===== config.mk =====
export PLATFORM = ihp-sg13g2
export DESIGN_NAME = s_state_writeback_flat
export DESIGN_NICKNAME = d
export VERILOG_FILES = /design/src/rtl/mamba_pkg.sv /design/src/rtl/s_state_writeback_if.sv /design/src/rtl/s_state_writeback.sv /design/src/flat_wrapper.sv
export SDC_FILE = /design/constraint.sdc
export NUM_CORES = 1
export LEC_CHECK = 0
export ABC_AREA = 1
export BUFFER_PORTS_ARGS = -buffer_cell sg13g2_buf_2
export CAP_MARGIN = 5
export CORE_MARGIN = 25
export CORE_UTILIZATION = 55
export CTS_BUF_LIST = sg13g2_buf_4 sg13g2_buf_8
export CTS_CLUSTER_SIZE = 7
export DETAILED_ROUTE_END_ITERATION = 8
export PLACE_DENSITY_LB_ADDON = 0.12
export SETUP_SLACK_MARGIN = 0.02
export SYNTH_ARGS = -nofsm -noshare
export SYNTH_HDL_FRONTEND = slang
export SYNTH_SLANG_ARGS = --single-unit

===== constraint.sdc =====
create_clock -name clk -period 1.5 [get_ports clk]
set_clock_uncertainty 0.05 [all_clocks]
set_input_delay 0.075 -clock clk [delete_from_list [all_inputs] [get_ports clk]]
set_output_delay 0.075 -clock clk [all_outputs]
set_load 0.02 [all_outputs]

===== src/rtl/mamba_pkg.sv =====
// Shared types and helpers for the Mamba datapath blocks: tile geometry,
// lane vector type and the lane-to-line packing used by the buffer writers.
package mamba_pkg;

    localparam int TILE_SIZE  = 4;
    localparam int DATA_WIDTH = 16;
    localparam int LINE_W     = TILE_SIZE * DATA_WIDTH;

    typedef logic signed [TILE_SIZE-1:0][DATA_WIDTH-1:0] tile_vec_t;
    typedef logic [LINE_W-1:0]                          line_t;

    typedef enum logic {
        WB_IDLE,
        WB_RUN
    } wb_state_e;

    // Lane 0 lands in the LSBs; values are copied bit-exact.
    function automatic line_t pack_tile(input tile_vec_t v);
        line_t l;
        l = '0;
        for (int i = 0; i < TILE_SIZE; i++) begin
            l[i*DATA_WIDTH +: DATA_WIDTH] = v[i];
        end
        return l;
    endfunction

endpackage


===== src/rtl/s_state_writeback_if.sv =====
// Tile input stream plus state-buffer write port of the state writeback block.
interface s_state_writeback_if #(
    parameter int S_ADDR_W = 6
);
    import mamba_pkg::*;

    logic                s_in_valid;
    logic                s_in_ready;
    tile_vec_t           s_in_vec;
    logic                mem_wr_en;
    logic [S_ADDR_W-1:0] mem_wr_addr;
    line_t               mem_wr_data;
    logic                mem_wr_ready;

    // Writeback block side.
    modport slave (
        input  s_in_valid, s_in_vec, mem_wr_ready,
        output s_in_ready, mem_wr_en, mem_wr_addr, mem_wr_data
    );

    // Tile source / memory side.
    modport master (
        output s_in_valid, s_in_vec, mem_wr_ready,
        input  s_in_ready, mem_wr_en, mem_wr_addr, mem_wr_data
    );

endinterface


===== src/rtl/s_state_writeback.sv =====
// State writeback: accepts N_TILES tiles per frame from the EW stage, packs
// each into one line and writes it to the state buffer at a wrapping,
// auto-incrementing address starting from base_addr.
module s_state_writeback
    import mamba_pkg::*;
#(
    parameter  int D        = 256,
    parameter  int S_ADDR_W = 6,
    localparam int N_TILES  = D / TILE_SIZE,
    localparam int CNT_W    = $clog2(N_TILES + 1)
) (
    input  logic                clk,
    input  logic                rst,
    input  logic                start,
    input  logic [S_ADDR_W-1:0] base_addr,
    s_state_writeback_if.slave  wb,
    output logic                busy,
    output logic                frame_done,
    output logic [CNT_W-1:0]    tile_cnt,
    output logic                err_start_busy
);

    wb_state_e           state_q, state_d;
    logic [S_ADDR_W-1:0] wr_addr;
    logic [CNT_W-1:0]    acc_cnt;
    logic                wr_en_q;
    logic [S_ADDR_W-1:0] wr_addr_q;
    line_t               wr_data_q;

    logic rdy, accept, wr_done, last_wr, start_ok, start_err;

    assign wr_done        = wr_en_q && wb.mem_wr_ready;
    assign accept         = wb.s_in_valid && rdy;
    assign wb.s_in_ready  = rdy;
    assign wb.mem_wr_en   = wr_en_q;
    assign wb.mem_wr_addr = wr_addr_q;
    assign wb.mem_wr_data = wr_data_q;
    assign busy           = (state_q == WB_RUN);

    // Next-state and handshake decode; the write register may drain and
    // refill in the same cycle so a full frame streams at one tile per clock.
    always_comb begin
        state_d   = state_q;
        rdy       = 1'b0;
        last_wr   = 1'b0;
        start_ok  = 1'b0;
        start_err = 1'b0;
        case (state_q)
            WB_IDLE: begin
                if (start) begin
                    start_ok = 1'b1;
                    state_d  = WB_RUN;
                end
            end
            WB_RUN: begin
                start_err = start;
                rdy       = (acc_cnt < CNT_W'(N_TILES)) && (!wr_en_q || wb.mem_wr_ready);
                last_wr   = wr_done && (tile_cnt == CNT_W'(N_TILES - 1));
                if (last_wr) state_d = WB_IDLE;
            end
            default: state_d = WB_IDLE;
        endcase
    end

    // FSM state register.
    always_ff @(posedge clk) begin
        if (rst) state_q <= WB_IDLE;
        else     state_q <= state_d;
    end

    // Frame address/counters, completion pulse and sticky start error.
    always_ff @(posedge clk) begin
        if (rst) begin
            wr_addr        <= '0;
            acc_cnt        <= '0;
            tile_cnt       <= '0;
            frame_done     <= 1'b0;
            err_start_busy <= 1'b0;
        end else begin
            frame_done     <= last_wr;
            err_start_busy <= err_start_busy | start_err;
            if (start_ok) begin
                wr_addr  <= base_addr;
                acc_cnt  <= '0;
                tile_cnt <= '0;
            end else begin
                if (accept) begin
                    wr_addr <= wr_addr + 1'b1;
                    acc_cnt <= acc_cnt + 1'b1;
                end
                if (wr_done) tile_cnt <= tile_cnt + 1'b1;
            end
        end
    end

    // Single write register; addr/data only change on a new accept, so they
    // hold while memory stalls.
    always_ff @(posedge clk) begin
        if (rst) begin
            wr_en_q   <= 1'b0;
            wr_addr_q <= '0;
            wr_data_q <= '0;
        end else if (accept) begin
            wr_en_q   <= 1'b1;
            wr_addr_q <= wr_addr;
            wr_data_q <= pack_tile(wb.s_in_vec);
        end else if (wr_done) begin
            wr_en_q   <= 1'b0;
        end
    end

endmodule


===== src/flat_wrapper.sv =====
// flat-port wrapper written by rule: the top's interface ports become plain ports
module s_state_writeback_flat import mamba_pkg::*;
#(
    parameter  int D        = 256,
    parameter  int S_ADDR_W = 6,
    localparam int N_TILES  = D / TILE_SIZE,
    localparam int CNT_W    = $clog2(N_TILES + 1)
)
  (clk, rst, start, base_addr, busy, frame_done, tile_cnt, err_start_busy, wb_s_in_valid, wb_s_in_vec, wb_mem_wr_ready, wb_s_in_ready, wb_mem_wr_en, wb_mem_wr_addr, wb_mem_wr_data);
  s_state_writeback_if #(.S_ADDR_W(S_ADDR_W)) wb_i ();
  input  logic clk;
  input  logic rst;
  input  logic start;
  input  logic [S_ADDR_W-1:0] base_addr;
  output logic busy;
  output logic frame_done;
  output logic [CNT_W-1:0] tile_cnt;
  output logic err_start_busy;
  input wire logic [$bits(wb_i.s_in_valid)-1:0] wb_s_in_valid;
  input wire logic [$bits(wb_i.s_in_vec)-1:0] wb_s_in_vec;
  input wire logic [$bits(wb_i.mem_wr_ready)-1:0] wb_mem_wr_ready;
  output wire logic [$bits(wb_i.s_in_ready)-1:0] wb_s_in_ready;
  output wire logic [$bits(wb_i.mem_wr_en)-1:0] wb_mem_wr_en;
  output wire logic [$bits(wb_i.mem_wr_addr)-1:0] wb_mem_wr_addr;
  output wire logic [$bits(wb_i.mem_wr_data)-1:0] wb_mem_wr_data;
  assign wb_i.s_in_valid = wb_s_in_valid;
  assign wb_i.s_in_vec = wb_s_in_vec;
  assign wb_i.mem_wr_ready = wb_mem_wr_ready;
  assign wb_s_in_ready = wb_i.s_in_ready;
  assign wb_mem_wr_en = wb_i.mem_wr_en;
  assign wb_mem_wr_addr = wb_i.mem_wr_addr;
  assign wb_mem_wr_data = wb_i.mem_wr_data;
  s_state_writeback #(.D(D), .S_ADDR_W(S_ADDR_W)) u_core (.clk(clk), .rst(rst), .start(start), .base_addr(base_addr), .wb(wb_i), .busy(busy), .frame_done(frame_done), .tile_cnt(tile_cnt), .err_start_busy(err_start_busy));
endmodule

-- Word-level counts from Yosys, hierarchy flattened
Cells that the tools add are included.
- output and inout port bits: 82
- bits in read-only memories: 0
- register bits: 94
- memory bits (writable): 0
- input bits: 75
- memories: 0
- latch bits: 0
- divide/modulo/power cells: 0
- equal/unequal tests: 1
- bitwise gates (word level): 2
- multiplexer cells: 10
- $add $sub $neg: 3
- $mul: 0
- shift-type cells: 0
- order comparisons: 1
- reductions and logical operators: 10
- operators with widths (cell ; number):
    $add 7x1->7 const B ; 2
    $mux 6 ; 2
    $eq 7x6->1 const B ; 1
    $lt 7x7->1 const B ; 1
    $mux 1 ; 7
    $add 6x1->6 const B ; 1
    $logic_and 1x1->1 ; 4
    $reduce_bool 2->1 ; 2
    $reduce_or 2->1 ; 2
    $pmux 1 s2 ; 1
    $logic_not 1->1 ; 1
    $logic_or 1x1->1 ; 1
    $not 1->1 ; 1
    $or 1x1->1 ; 1

-- Depth between registers and ports, before layout
Gate-level depths: netlist (run 1).
- word-level depth: 7
- depth in mapped cells: 9

-- Worst setup path after synthesis (run 1)
OpenSTA, ideal clock, no wires.
- path type: register -> register
- start point: register u_core.state_q (netlist: u_core.busy)
- end point: register u_core.wr_addr_q[2] (netlist: u_core.wb.mem_wr_addr[2])
- arrival: 0.821 ns
- cell stages (with the launch flop): 9
- buffers on the path: 3
- data required time: 1.327 ns
- path slack: 0.506 ns
- path through: dfrbpq_1 inv_2 nor2_1 nand3_1 buf_4 buf_8 buf_8 o21ai_1 a21oi_1
- longest elaborated chain between the ends: 2
- RTL lines (what ; line ; source):
    start, declared ; s_state_writeback.sv:23 ; wb_state_e state_q, state_d;
    start signal, assigned ; s_state_writeback.sv:68 ; else state_q <= state_d;
    $mux 1 ; s_state_writeback.sv:48 ; case (state_q)
    $logic_and 1x1->1 ; s_state_writeback.sv:33 ; assign accept = wb.s_in_valid && rdy;
    end signal, assigned ; s_state_writeback.sv:105 ; wr_addr_q <= wr_addr;
    end, declared ; s_state_writeback.sv:27 ; logic [S_ADDR_W-1:0] wr_addr_q;
No other way between the ends.
A chain may end at the register's enable or synchronous reset.

-- Worst setup path in the final report (run 1)
- start point: register u_core.state_q (netlist: u_core.busy)
- end point: register u_core.wr_data_q[24] (netlist: u_core.wb.mem_wr_data[24])
- longest elaborated chain between the ends: 2
- RTL lines (what ; line ; source):
    $mux 1 ; s_state_writeback.sv:48 ;
    $logic_and 1x1->1 ; s_state_writeback.sv:33 ;
    end signal, assigned ; s_state_writeback.sv:106 ; wr_data_q <= pack_tile(wb.s_in_vec);
    end, declared ; s_state_writeback.sv:28 ; line_t wr_data_q;
No other way between the ends.

==> results.md, run 1 <==
- Clock power frac: 24.4%
- Worst path max stage delay: 0.22 ns
- RSZ-0062 raised after global routing: no
- Hold path start: wb_s_in_valid
- Crit path top cell by count: buf_4
- Worst Hold End: u_core.wb.mem_wr_en$_SDFFE_PP0P_
- Sequential power share: around 63%
- Setup crit end kind: flip-flop
- Buf/Inv on CP: 5
- Port-buffer cells: ~160
- Internal power: 0.00473 W
- CTS max path bufs: 2
- Final period util: between 80 and 90%
- Row count: 30
- # H-tree levels: 4
- Overflow after GRT: 0
- Crit Path Class: flip-flop to flip-flop
- Metal4 WL post-DR: 926 um
- Total wire length: 20800 um
- Area Overhead vs Synth: 48.7%
- Fill count: 475
- Placed Area: 9690 um2
- Dpl hpwl: 13900 um
- CTS clk-pin slew, worst paths: 0.03 ns
- Gr usage total: 9.95%
- Vias: 4248
- Starting Density: 57.3%
- Lkg Pwr: 217 nW
- Worst R2R Path Depth: 9
- Maxcap violations: 0
- Fin crit period: 1.31 ns
- Metal2 Wirelength: approximately 12000 um
- R2r startpoint: u_core.busy$_SDFF_PP0_
- CORE AREA: between 10000 and 15000 um2
- Critical path arrival: 1.47 ns
- WL per Instance: roughly 26 um
- Failing checks: max-fanout violations
- Cell variety after synth: 22
- Critical Path Fanout Max: 8
- Final ANT Viol Nets: 0
- Layout Utilization: 85.1%
- DIE AREA: 28100 um2
- Sw frac: between 10% and 20%
- Hold WC Path Type: primary input to flip-flop
- Clock Tree Root: buf_4
- Finished Cell Area: 11300 um2
- Comb power frac: between 10% and 20%
- #FFs+latches synth: 94
- Post-synthesis sequential area ratio: 60.6%
- N_diodes: 0
- Syn Inst Count: 446
- CTS tree: done
- CTS buffer count: 17
- Crit-path cells: inv_2 > nor2_1 > nand3_1 > buf_4 > buf_4 > buf_2 > buf_1 > o21ai_1 > a21oi_1
- Syn_area_per_cell: 17.0 um2
- CP required: 1.65 ns
- Clock net sink count: 94
- Inst Count DP: 717
- Final setup viols: 0
- DR iter-0 viols: approximately 350
- Die X: 168 um
- Critical path's slowest cell: dfrbpq_1
- Final Hold Fails: 0
- Ys Warns: 1
- Synth Cell Area: ~7600 um2
- Setup TNS: 0 ns
- Via density: 5.24
- Max-slew violations: 0
- Pin count of the biggest net entering global routing: 17
- Pwr/cell area: 513 nW/um2
- Final Hold Slack: around 0.13 ns
- Synth Flop Type: dfrbpq_1
- Latest clock arrival within the worst-skew pair: 0.33 ns
- Vias in the first global route: 4190
- Drt pass-1 iters: 4
- Peak supply drop: 12.3 mV
- Nets: 886
- Hold depth: 5
- R2r setup slk: 0.19 ns
- Layout Cells excl Fill: 811
- # DRC: 0
- # Taps: 0
- First-pass GRT wire length: 31100 um
- I/O pin count: 157
- Worst Max-Slew Pin Slew: roughly 0.2 ns
- Cell family with most CP delay: buffers and inverters
- Reg2reg end: u_core.wb.mem_wr_data[24]$_SDFFE_PP0P_
- Status: finished with violations
- Switching pwr: between 0.001 and 0.0015 W
- Share of cells above drive strength 1: 23.8%
- Initial antenna violation count: 0
- Die height: 168 um
- Global placer's final weighted congestion: 0.569
- Max Clk Rate: 762 MHz
- Startpoint Class: flip-flop
- Metal3 routed WL: 7520 um
- Relative slew slack: 91.8%
- Max-fanout violation count: 1
[power groups by stage]
stage               Combinational [W]  Sequential (W)  Clock, W
global placement             0.000553         0.00368         0
floorplan                    0.000255         0.00376         0
global route                 0.000791         0.00367   0.00153
CTS                          0.000690         0.00365   0.00143
finish                       0.000726         0.00366   0.00142
detailed placement           0.000568         0.00369         0
[timing repair]
item / in CTS / in global routing
hold buffers: 73 / 0
setup buffers: 0 / 2
endpoints found under the hold margin: 77 / 0
gates resized for setup: 0 / 0
endpoints found under the setup margin: 0 / 48
[flip-flops by register name, indices dropped and copies added, names as in the netlist]
| signal | count |
|---|---|
| u_core.acc_cnt | 7 |
| u_core.busy | 1 |
| u_core.err_start_busy | 1 |
| u_core.frame_done | 1 |
| u_core.tile_cnt | 7 |
| u_core.wb.mem_wr_addr | 6 |
| u_core.wb.mem_wr_data | 64 |
| u_core.wb.mem_wr_en | 1 |
| u_core.wr_addr | 6 |
[per-layer routing]
layer	share of wire, %	up-vias	global-route usage, %
Metal3	36	129	12.8
Metal5	0	-	0
Metal1	-	2154	-
Metal2	60	1965	28.6
Metal4	4.4	0	0.254
[worst min-delay path, cell delays in order]
cell and delay (ns):
buf_2 0.06, nand3_1 0.05, buf_4 0.12, buf_1 0.11, a21oi_1 0.07
[layout by cell type (no fill, tap or decap), drive strengths merged]
master	n
buf	223
nand2	24
nor2b	5
xor2	2
tiehi	94
dlygate4sd3	73
nor2	29
a21oi	83
nor3	14
nand3	10
o21ai	70
nand4	1
nand2b	2
and2	3
inv	84
dfrbpq	94
[stage by stage]
stage / setup slack (ns) / total power [W]
after floorplan: 0.506 / 0.00402
after global placement: 0.211 / 0.00424
after detailed placement: 0.0700 / 0.00426
after CTS: 0.0501 / 0.00577
after global routing: 0.0905 / 0.00599
final: 0.187 / 0.00580
[synth_stat cells (2+ instances only)]
cell type  count  area (um2)
nand2b_1       2        18.1
nor3_1        11        99.8
nor2_2         2        21.8
buf_8         10         236
buf_1          5        36.3
buf_2          9        81.6
dfrbpq_1      94        4600
a21oi_1       83         753
nand2_1       22         160
nor2b_1        5        45.4
nor2_1        27         196
buf_4          2        29.0
xor2_1         2        29.0
and2_1         3        27.2
nand3_1       10        90.7
o21ai_1       70         635
nor3_2         3        49.0
nand2_2        2        21.8
inv_2          3        21.8
inv_1         79         430
[worst max-delay path by stage]
stage | end | slack (ns) | depth (start not counted) | start
floorplan | u_core.wb.mem_wr_addr[2]$_SDFFE_PP0P_ | 0.51 | 8 | u_core.busy$_SDFF_PP0_
global placement | u_core.wb.mem_wr_data[18]$_SDFFE_PP0P_ | 0.21 | 7 | u_core.busy$_SDFF_PP0_
detailed placement | u_core.wb.mem_wr_data[18]$_SDFFE_PP0P_ | 0.07 | 8 | u_core.busy$_SDFF_PP0_
CTS | u_core.wb.mem_wr_data[22]$_SDFFE_PP0P_ | 0.05 | 8 | u_core.busy$_SDFF_PP0_
global route | u_core.wb.mem_wr_data[24]$_SDFFE_PP0P_ | 0.09 | 9 | u_core.busy$_SDFF_PP0_
finish | u_core.wb.mem_wr_data[24]$_SDFFE_PP0P_ | 0.19 | 9 | u_core.busy$_SDFF_PP0_
[kinds of logic (layout without fill, tap and decap cells)]
group / after synthesis / after routing / share of synthesized area, %
buffers and inverters: 108 / 380 / 11.0
AO/OA/AOI/OAI: 153 / 153 / 18.3
flip-flops: 94 / 94 / 60.6
AND/OR/NAND/NOR: 88 / 88 / 9.74
XOR/XNOR: 2 / 2 / 0.382
other: 1 / 94 / 0.0954
[cell type report]
type	instances	area, um2	share of cell area [%]
Timing Repair Buffer	279	3000	26.6
Multi-Input combinational cell	243	2160	19.1
Clock buffer	17	392	3.47
Clock inverter	2	10.9	0.0963
Inverter	82	452	4.00
Tie cell	94	682	6.04
Sequential cell	94	4600	40.7
Power figures use the tool's default switching activity.
==> inputs of run 2 (changes only) <==
==> constraint.sdc (replaced) <==
create_clock -name clk -period 1.5 [get_ports clk]
set_clock_uncertainty 0.05 [all_clocks]
set_input_delay 0.225 -clock clk [delete_from_list [all_inputs] [get_ports clk]]
set_output_delay 0.225 -clock clk [all_outputs]
set_load 0.02 [all_outputs]
==> run 2 against run 1 <==
The flow still finishes with violations (max-fanout violations). Via count fell by 15%. Sequential share of layout area is 4.9 points higher. Sequential power barely moved. Final cell count fell by 9.6%. Clock power is essentially flat. First-iteration DRC count shrank 44%. Global-route usage fell by 1.8 points. Wire length shrank 20%. Worst setup slack improved by 0.036 ns. Clock-buffer cell count unchanged. Critical path depth is 1 lower. Utilization fell by 9.1 points. Critical path type unchanged. Critical endpoint is now u_core.wb.mem_wr_data[45]$_SDFFE_PP0P_.
==> results.md, run 2 (synthesis gave the netlist of run 1 again) <==
- Largest register FFs: 64 (unchanged)
- Initial antenna violation count: 0 (unchanged)
- Placed Area: 9670 um2 (-0.17%)
- Vias in the first global route: 3723 (-11%)
- CP required: 1.66 ns (about the same)
- Via density: 4.90 (-6.4%)
- Final period util: 85.1% (-2.4 points)
- Failing checks: max-fanout violations
- Crit Path Class: flip-flop to flip-flop
- # Taps: 0 (unchanged)
- Cell family with most CP delay: buffers and inverters
- Vias: 3593 (-15%)
- Drt pass-1 iters: 4 (unchanged)
- RSZ-0062 raised after global routing: no
- Most frequent cells in the layout: buf_2 (162), dfrbpq_1 (94), tiehi (94)
- Max Clk Rate: 783 MHz (+2.8%)
- DIE AREA: 28100 um2 (unchanged)
- Max-fanout violation count: 1 (unchanged)
- First-pass GRT wire length: 25600 um (-18%)
- # H-tree levels: 4 (unchanged)
- Gr usage total: 8.12% (-1.8 points)
- Maxcap violations: 0 (unchanged)
- Port-buffer cells: 156 (unchanged)
- Relative slew slack: 91.8% (about the same)
- Worst Max-Slew Pin Slew: 0.206 ns (+0.000105 ns)
- Global placer's final weighted congestion: 0.566 (-0.39%)
- I/O pin count: 157 (unchanged)
- # DRC: 0 (unchanged)
- Final setup viols: 0 (unchanged)
- Clock net sink count: 94 (unchanged)
- CTS buffer count: 17 (unchanged)
- Post-CTS sizing: 0 (unchanged)
- Worst Setup Slack, final: 0.223 ns (+0.0356 ns)
- Critical path arrival: 1.43 ns (-0.04 ns)
- Critical path's slowest cell: dfrbpq_1
- Clock Tree Root: buf_4
- Max-slew violations: 0 (unchanged)
- CORE AREA: 13300 um2 (unchanged)
- Fin crit period: 1.28 ns (-0.0356 ns)
- Latest clock arrival within the worst-skew pair: 0.33 ns (about the same)
- Total wire length: 16600 um (-20%)
- Overflow after GRT: 0 (unchanged)
- Starting Density: 57.3% (unchanged)
- CTS Hold Buffers Added: 0 (-100%)
- CTS clk-pin slew, worst paths: 0.04 ns (about the same)
- Peak supply drop: 11.6 mV (-6.0%)
- CTS tree: done
- Setup TNS: 0 ns (unchanged)
- Final Hold Fails: 0 (unchanged)
- Final ANT Viol Nets: 0 (unchanged)
- Die X: 168 um (unchanged)
- Status: finished with violations
- Dpl hpwl: 13900 um (+0.11%)
- Pwr/cell area: 559 nW/um2 (+8.8%)
- Startpoint Class: flip-flop
- Finished Cell Area: 10100 um2 (-11%)
- DP Worst Slack: 0.124 ns (+0.0544 ns)
- Row count: 30 (unchanged)
- Pin count of the biggest net entering global routing: 17 (unchanged)
- Critical Path Fanout Max: 8 (unchanged)
- Buf/Inv on CP: 4 (-1)
- Share of cells above drive strength 1: 26.6% (+2.8 points)
- Area Overhead vs Synth: 32.8%
- WL per Instance: 22.7 um (-12%)
- N_diodes: 0 (unchanged)
- DR iter-0 viols: 196 (-44%)
- Fill count: 610 (+28%)
- Crit-path cells: nand2_2 > nand3_1 > buf_4 > buf_1 > buf_1 > buf_4 > o21ai_1 > a21oi_1
- Hold WC Path Type: primary input to flip-flop
- Lkg Pwr: 256 nW (+18%)
- Worst path max stage delay: 0.23 ns (about the same)
- Setup crit end kind: flip-flop
- Nets: 808 (-8.8%)
- Most common cell after layout, fill and taps aside: buf_2
- Die height: 168 um (unchanged)
- CTS max path bufs: 2 (unchanged)
-- run 2: cell types whose count changed in the layout (fill, tap and decap cells not counted), sizes merged --
cell / delta
buf: -5
dlygate4sd3: -73
-- run 2: timing repair --
action | in CTS | in global routing
endpoints found under the hold margin | 0 | 0
setup endpoints to repair | 0 | 1
setup buffers | 0 | 2
-- run 2: through the flow --
step / util (%) / power, W / std cells / hold WS [ns]
detailed placement: 72.8 / 0.00426 / 712 / 0.225
global route: 76.0 / 0.00585 / 733 / 0.000336
floorplan: - / 0.00402 / 539 / 0.220
CTS: 75.8 / 0.00567 / 731 / 0.00817
global placement: 72.8 / 0.00424 / 712 / 0.223
finish: 76.0 / 0.00564 / 733 / 0.0239
-- run 2: final timing paths --
kind / from / cells past startpoint / slack [ns] / end
worst min-delay path: base_addr[2] / 3 / 0.02 / u_core.wr_addr[2]$_SDFFE_PP0P_
worst min register to register: u_core.wb.mem_wr_data[59]$_SDFFE_PP0P_ / 2 / 0.23 / u_core.wb.mem_wr_data[59]$_SDFFE_PP0P_
worst max-delay path: u_core.wb.mem_wr_en$_SDFFE_PP0P_ / 8 / 0.22 / u_core.wb.mem_wr_data[45]$_SDFFE_PP0P_
worst max register to register: u_core.wb.mem_wr_en$_SDFFE_PP0P_ / 8 / 0.22 / u_core.wb.mem_wr_data[45]$_SDFFE_PP0P_
-- run 2: power breakdown --
part	internal, W	switching, W	total [W]
logic	0.000223	0.000349	0.000572
registers	0.00360	0.0000516	0.00365
clock network	0.000808	0.000610	0.00142
total	0.00463	0.00101	0.00564
-- run 2: per-layer routing --
| metal | up-vias | global-route usage (%) | wire length [um] |
|---|---|---|---|
| Metal1 | 1996 | - | - |
| Metal2 | 1545 | 22.2 | 9850 |
| Metal3 | 52 | 11.5 | 6500 |
| Metal4 | 0 | 0 | 287 |
| Metal5 | - | 0 | 0 |
-- run 2: worst reg2reg max path, stage delays in order, from the launching register on --
cell and delay, ns:
dfrbpq_1 0.23, nand2_2 0.08, nand3_1 0.06, buf_4 0.10, buf_1 0.14, buf_1 0.19
buf_4 0.15, o21ai_1 0.08, a21oi_1 0.08
-- run 2: layout make-up --
class                           instances  area (um2)  share of cell area [%]
Sequential cell                        94        4600                    45.6
Inverter                               82         452                    4.48
Tie cell                               94         682                    6.76
Timing Repair Buffer                  201        1800                    17.8
Multi-Input combinational cell        243        2160                    21.4
Clock inverter                          2        10.9                   0.108
Clock buffer                           17         392                    3.88
==> inputs of run 3 (changes only) <==
--- a/config.mk
+++ b/config.mk
@@ -13,7 +13,7 @@
 export CTS_BUF_LIST = sg13g2_buf_4 sg13g2_buf_8
 export CTS_CLUSTER_SIZE = 7
 export DETAILED_ROUTE_END_ITERATION = 8
-export PLACE_DENSITY_LB_ADDON = 0.12
+export PLACE_DENSITY_LB_ADDON = 0.08
 export SETUP_SLACK_MARGIN = 0.02
 export SYNTH_ARGS = -nofsm -noshare
 export SYNTH_HDL_FRONTEND = slang
==> run 3 against run 2 <==
The run still ends with max-fanout violations unresolved. Clock-buffer cell count unchanged. Die area unchanged. Combinational power up 0.9%. Final cell count up 0.14%. Critical path depth unchanged. First-iteration DRC count down 13%. Total power down 0.19%. Sequential share of layout area down 0.11 points. Critical path type unchanged. Largest power group unchanged.
==> results.md, run 3 (synthesis gave the netlist of run 1 again) <==
- CP startpoint: u_core.busy$_SDFF_PP0_
- DR iter-0 viols: 171 (-13%)
- Final ANT Viol Nets: 0 (unchanged)
- Latest clock arrival within the worst-skew pair: 0.33 ns (about the same)
- I/O pin count: 157 (unchanged)
- Startpoint Class: flip-flop
- Crit Path Class: flip-flop to flip-flop
- Setup crit end kind: flip-flop
- Die height: 168 um (unchanged)
- Worst R2R Path Depth: 8 (unchanged)
- Most frequent cells in the layout: buf_2 (165), dfrbpq_1 (94), tiehi (94)
- CTS tree: done
- Starting Density: 57.3% (unchanged)
- Maxcap violations: 0 (unchanged)
- Pwr/cell area: 556 nW/um2 (-0.44%)
- Total wire length: 16600 um (about the same)
- Drt pass-1 iters: 4 (unchanged)
- # DRC: 0 (unchanged)
- Row count: 30 (unchanged)
- Finished Cell Area: 10100 um2 (+0.25%)
- Gr usage total: 8.09% (-0.024 points)
- CP endpoint: u_core.wb.mem_wr_data[50]$_SDFFE_PP0P_
- Die X: 168 um (unchanged)
- Fill count: 634 (+3.9%)
- Area taken by multi-input logic gates: 2160 um2 (unchanged)
- Max-slew violations: 0 (unchanged)
- Port-buffer cells: 156 (unchanged)
- Area Overhead vs Synth: 33.1%
- CTS clk-pin slew, worst paths: 0.03 ns (about the same)
- # H-tree levels: 4 (unchanged)
- CORE AREA: 13300 um2 (unchanged)
- R2r startpoint: u_core.busy$_SDFF_PP0_
- Register area: 4600 um2 (unchanged)
- Initial antenna violation count: 0 (unchanged)
- Failing checks: max-fanout violations
- Final Hold Slack: 0.0327 ns (+0.00872 ns)
- Hold WC Path Type: primary input to flip-flop
- Clock net sink count: 94 (unchanged)
- Final Hold Fails: 0 (unchanged)
- Critical Path Fanout Max: 8 (unchanged)
- Status: finished with violations
- Clock Tree Root: buf_4
- Via density: 4.89 (-0.22%)
- Pin count of the biggest net entering global routing: 17 (unchanged)
- Share of cells above drive strength 1: 26.7% (+0.10 points)
- Lkg Pwr: 250 nW (-2.0%)
- Largest register FFs: 64 (unchanged)
- First-pass GRT wire length: 25300 um (-1.2%)
- Global placer's final weighted congestion: 0.585 (+3.4%)
- Nets: 809 (+0.12%)
- R2r setup slk: 0.20 ns (-0.02 ns)
- Overflow after GRT: 0 (unchanged)
- Max Clk Rate: 772 MHz (-1.4%)
- N_diodes: 0 (unchanged)
- Vias in the first global route: 3656 (-1.8%)
- Dpl hpwl: 13800 um (-0.63%)
- Max-fanout violation count: 1 (unchanged)
- Final period util: 86.3% (+1.2 points)
- WL per Instance: 22.7 um (about the same)
- Most common cell after layout, fill and taps aside: buf_2
- Worst Max-Slew Pin Slew: 0.215 ns (+0.00915 ns)
- Vias: 3590 (-0.083%)
- Post-CTS sizing: 0 (unchanged)
- # Taps: 0 (unchanged)
- CTS max path bufs: 2 (unchanged)
- Peak supply drop: 12.1 mV (+4.3%)
- Final setup viols: 0 (unchanged)
- Setup TNS: 0 ns (unchanged)
- Critical path arrival: 1.45 ns (+0.02 ns)
- Placed Area: 9690 um2 (+0.15%)
- Fin crit period: 1.30 ns (+0.0182 ns)
- CTS buffer count: 17 (unchanged)
- RSZ-0062 raised after global routing: no
- CP required: 1.66 ns (about the same)
- DIE AREA: 28100 um2 (unchanged)
- Relative slew slack: 91.4% (-0.36 points)
- Reg2reg end: u_core.wb.mem_wr_data[50]$_SDFFE_PP0P_
-- run 3: cell count changes in the layout (fill, tap and decap cells not counted), sizes merged --
cell         change
dlygate4sd3      +2
buf              -1
-- run 3: timing repair --
item                      CTS  global route
hold endpoints to repair    1             1
setup buffers               0             0
hold buffers                1             1
-- run 3: metal layers --
metal	global-route usage [%]	share of wire, %	vias to the layer above	routed length [um]
Metal5	0	0	-	0
Metal2	22.1	57	1530	9550
Metal4	0.0953	2.7	0	452
Metal3	11.4	40	67	6640
Metal1	-	-	1993	-
-- run 3: worst min-delay path by stage --
stage,from,to,slack (ns),cells past startpoint
floorplan,u_core.acc_cnt[6]$_SDFFE_PP0P_,u_core.acc_cnt[6]$_SDFFE_PP0P_,0.22,2
global placement,u_core.wb.mem_wr_data[21]$_SDFFE_PP0P_,u_core.wb.mem_wr_data[21]$_SDFFE_PP0P_,0.22,2
detailed placement,u_core.err_start_busy$_SDFF_PP0_,u_core.err_start_busy$_SDFF_PP0_,0.23,2
CTS,base_addr[3],u_core.wr_addr[3]$_SDFFE_PP0P_,0.01,3
global route,wb_s_in_vec[25],u_core.wb.mem_wr_data[25]$_SDFFE_PP0P_,0.007,3
finish,rst,u_core.wr_addr[5]$_SDFFE_PP0P_,0.03,2
-- run 3: metrics by stage --
stage | total power (W) | util, % | instances | setup WS, ns
6_report | 0.00563 | 76.2 | 734 | 0.205
5_1_grt | 0.00584 | 76.2 | 734 | 0.103
4_1_cts | 0.00566 | 76.1 | 733 | 0.208
3_5_place_dp | 0.00426 | 72.9 | 713 | 0.195
3_3_place_gp | 0.00424 | 72.9 | 713 | 0.235
2_1_floorplan | 0.00402 | - | 539 | 0.506
-- run 3: critical path, cell delays in order, from the launching register on --
cell      delay [ns]
dfrbpq_1        0.24
inv_2           0.06
nor2_1          0.06
nand3_1         0.19
buf_4           0.15
buf_4           0.10
buf_2           0.12
o21ai_1         0.12
a21oi_1         0.07
-- run 3: power breakdown --
part           internal [W]  total [W]  switching [W]
sequential          0.00360    0.00365      0.0000539
clock              0.000808    0.00140       0.000591
combinational      0.000226   0.000577       0.000351
total               0.00463    0.00563       0.000997
-- run 3: final cells by class --
type | count | area share [%]
Multi-Input combinational cell | 243 | 21.3
Clock buffer | 17 | 3.87
Timing Repair Buffer | 202 | 18.0
Inverter | 82 | 4.46
Sequential cell | 94 | 45.5
Tie cell | 94 | 6.74
Clock inverter | 2 | 0.108
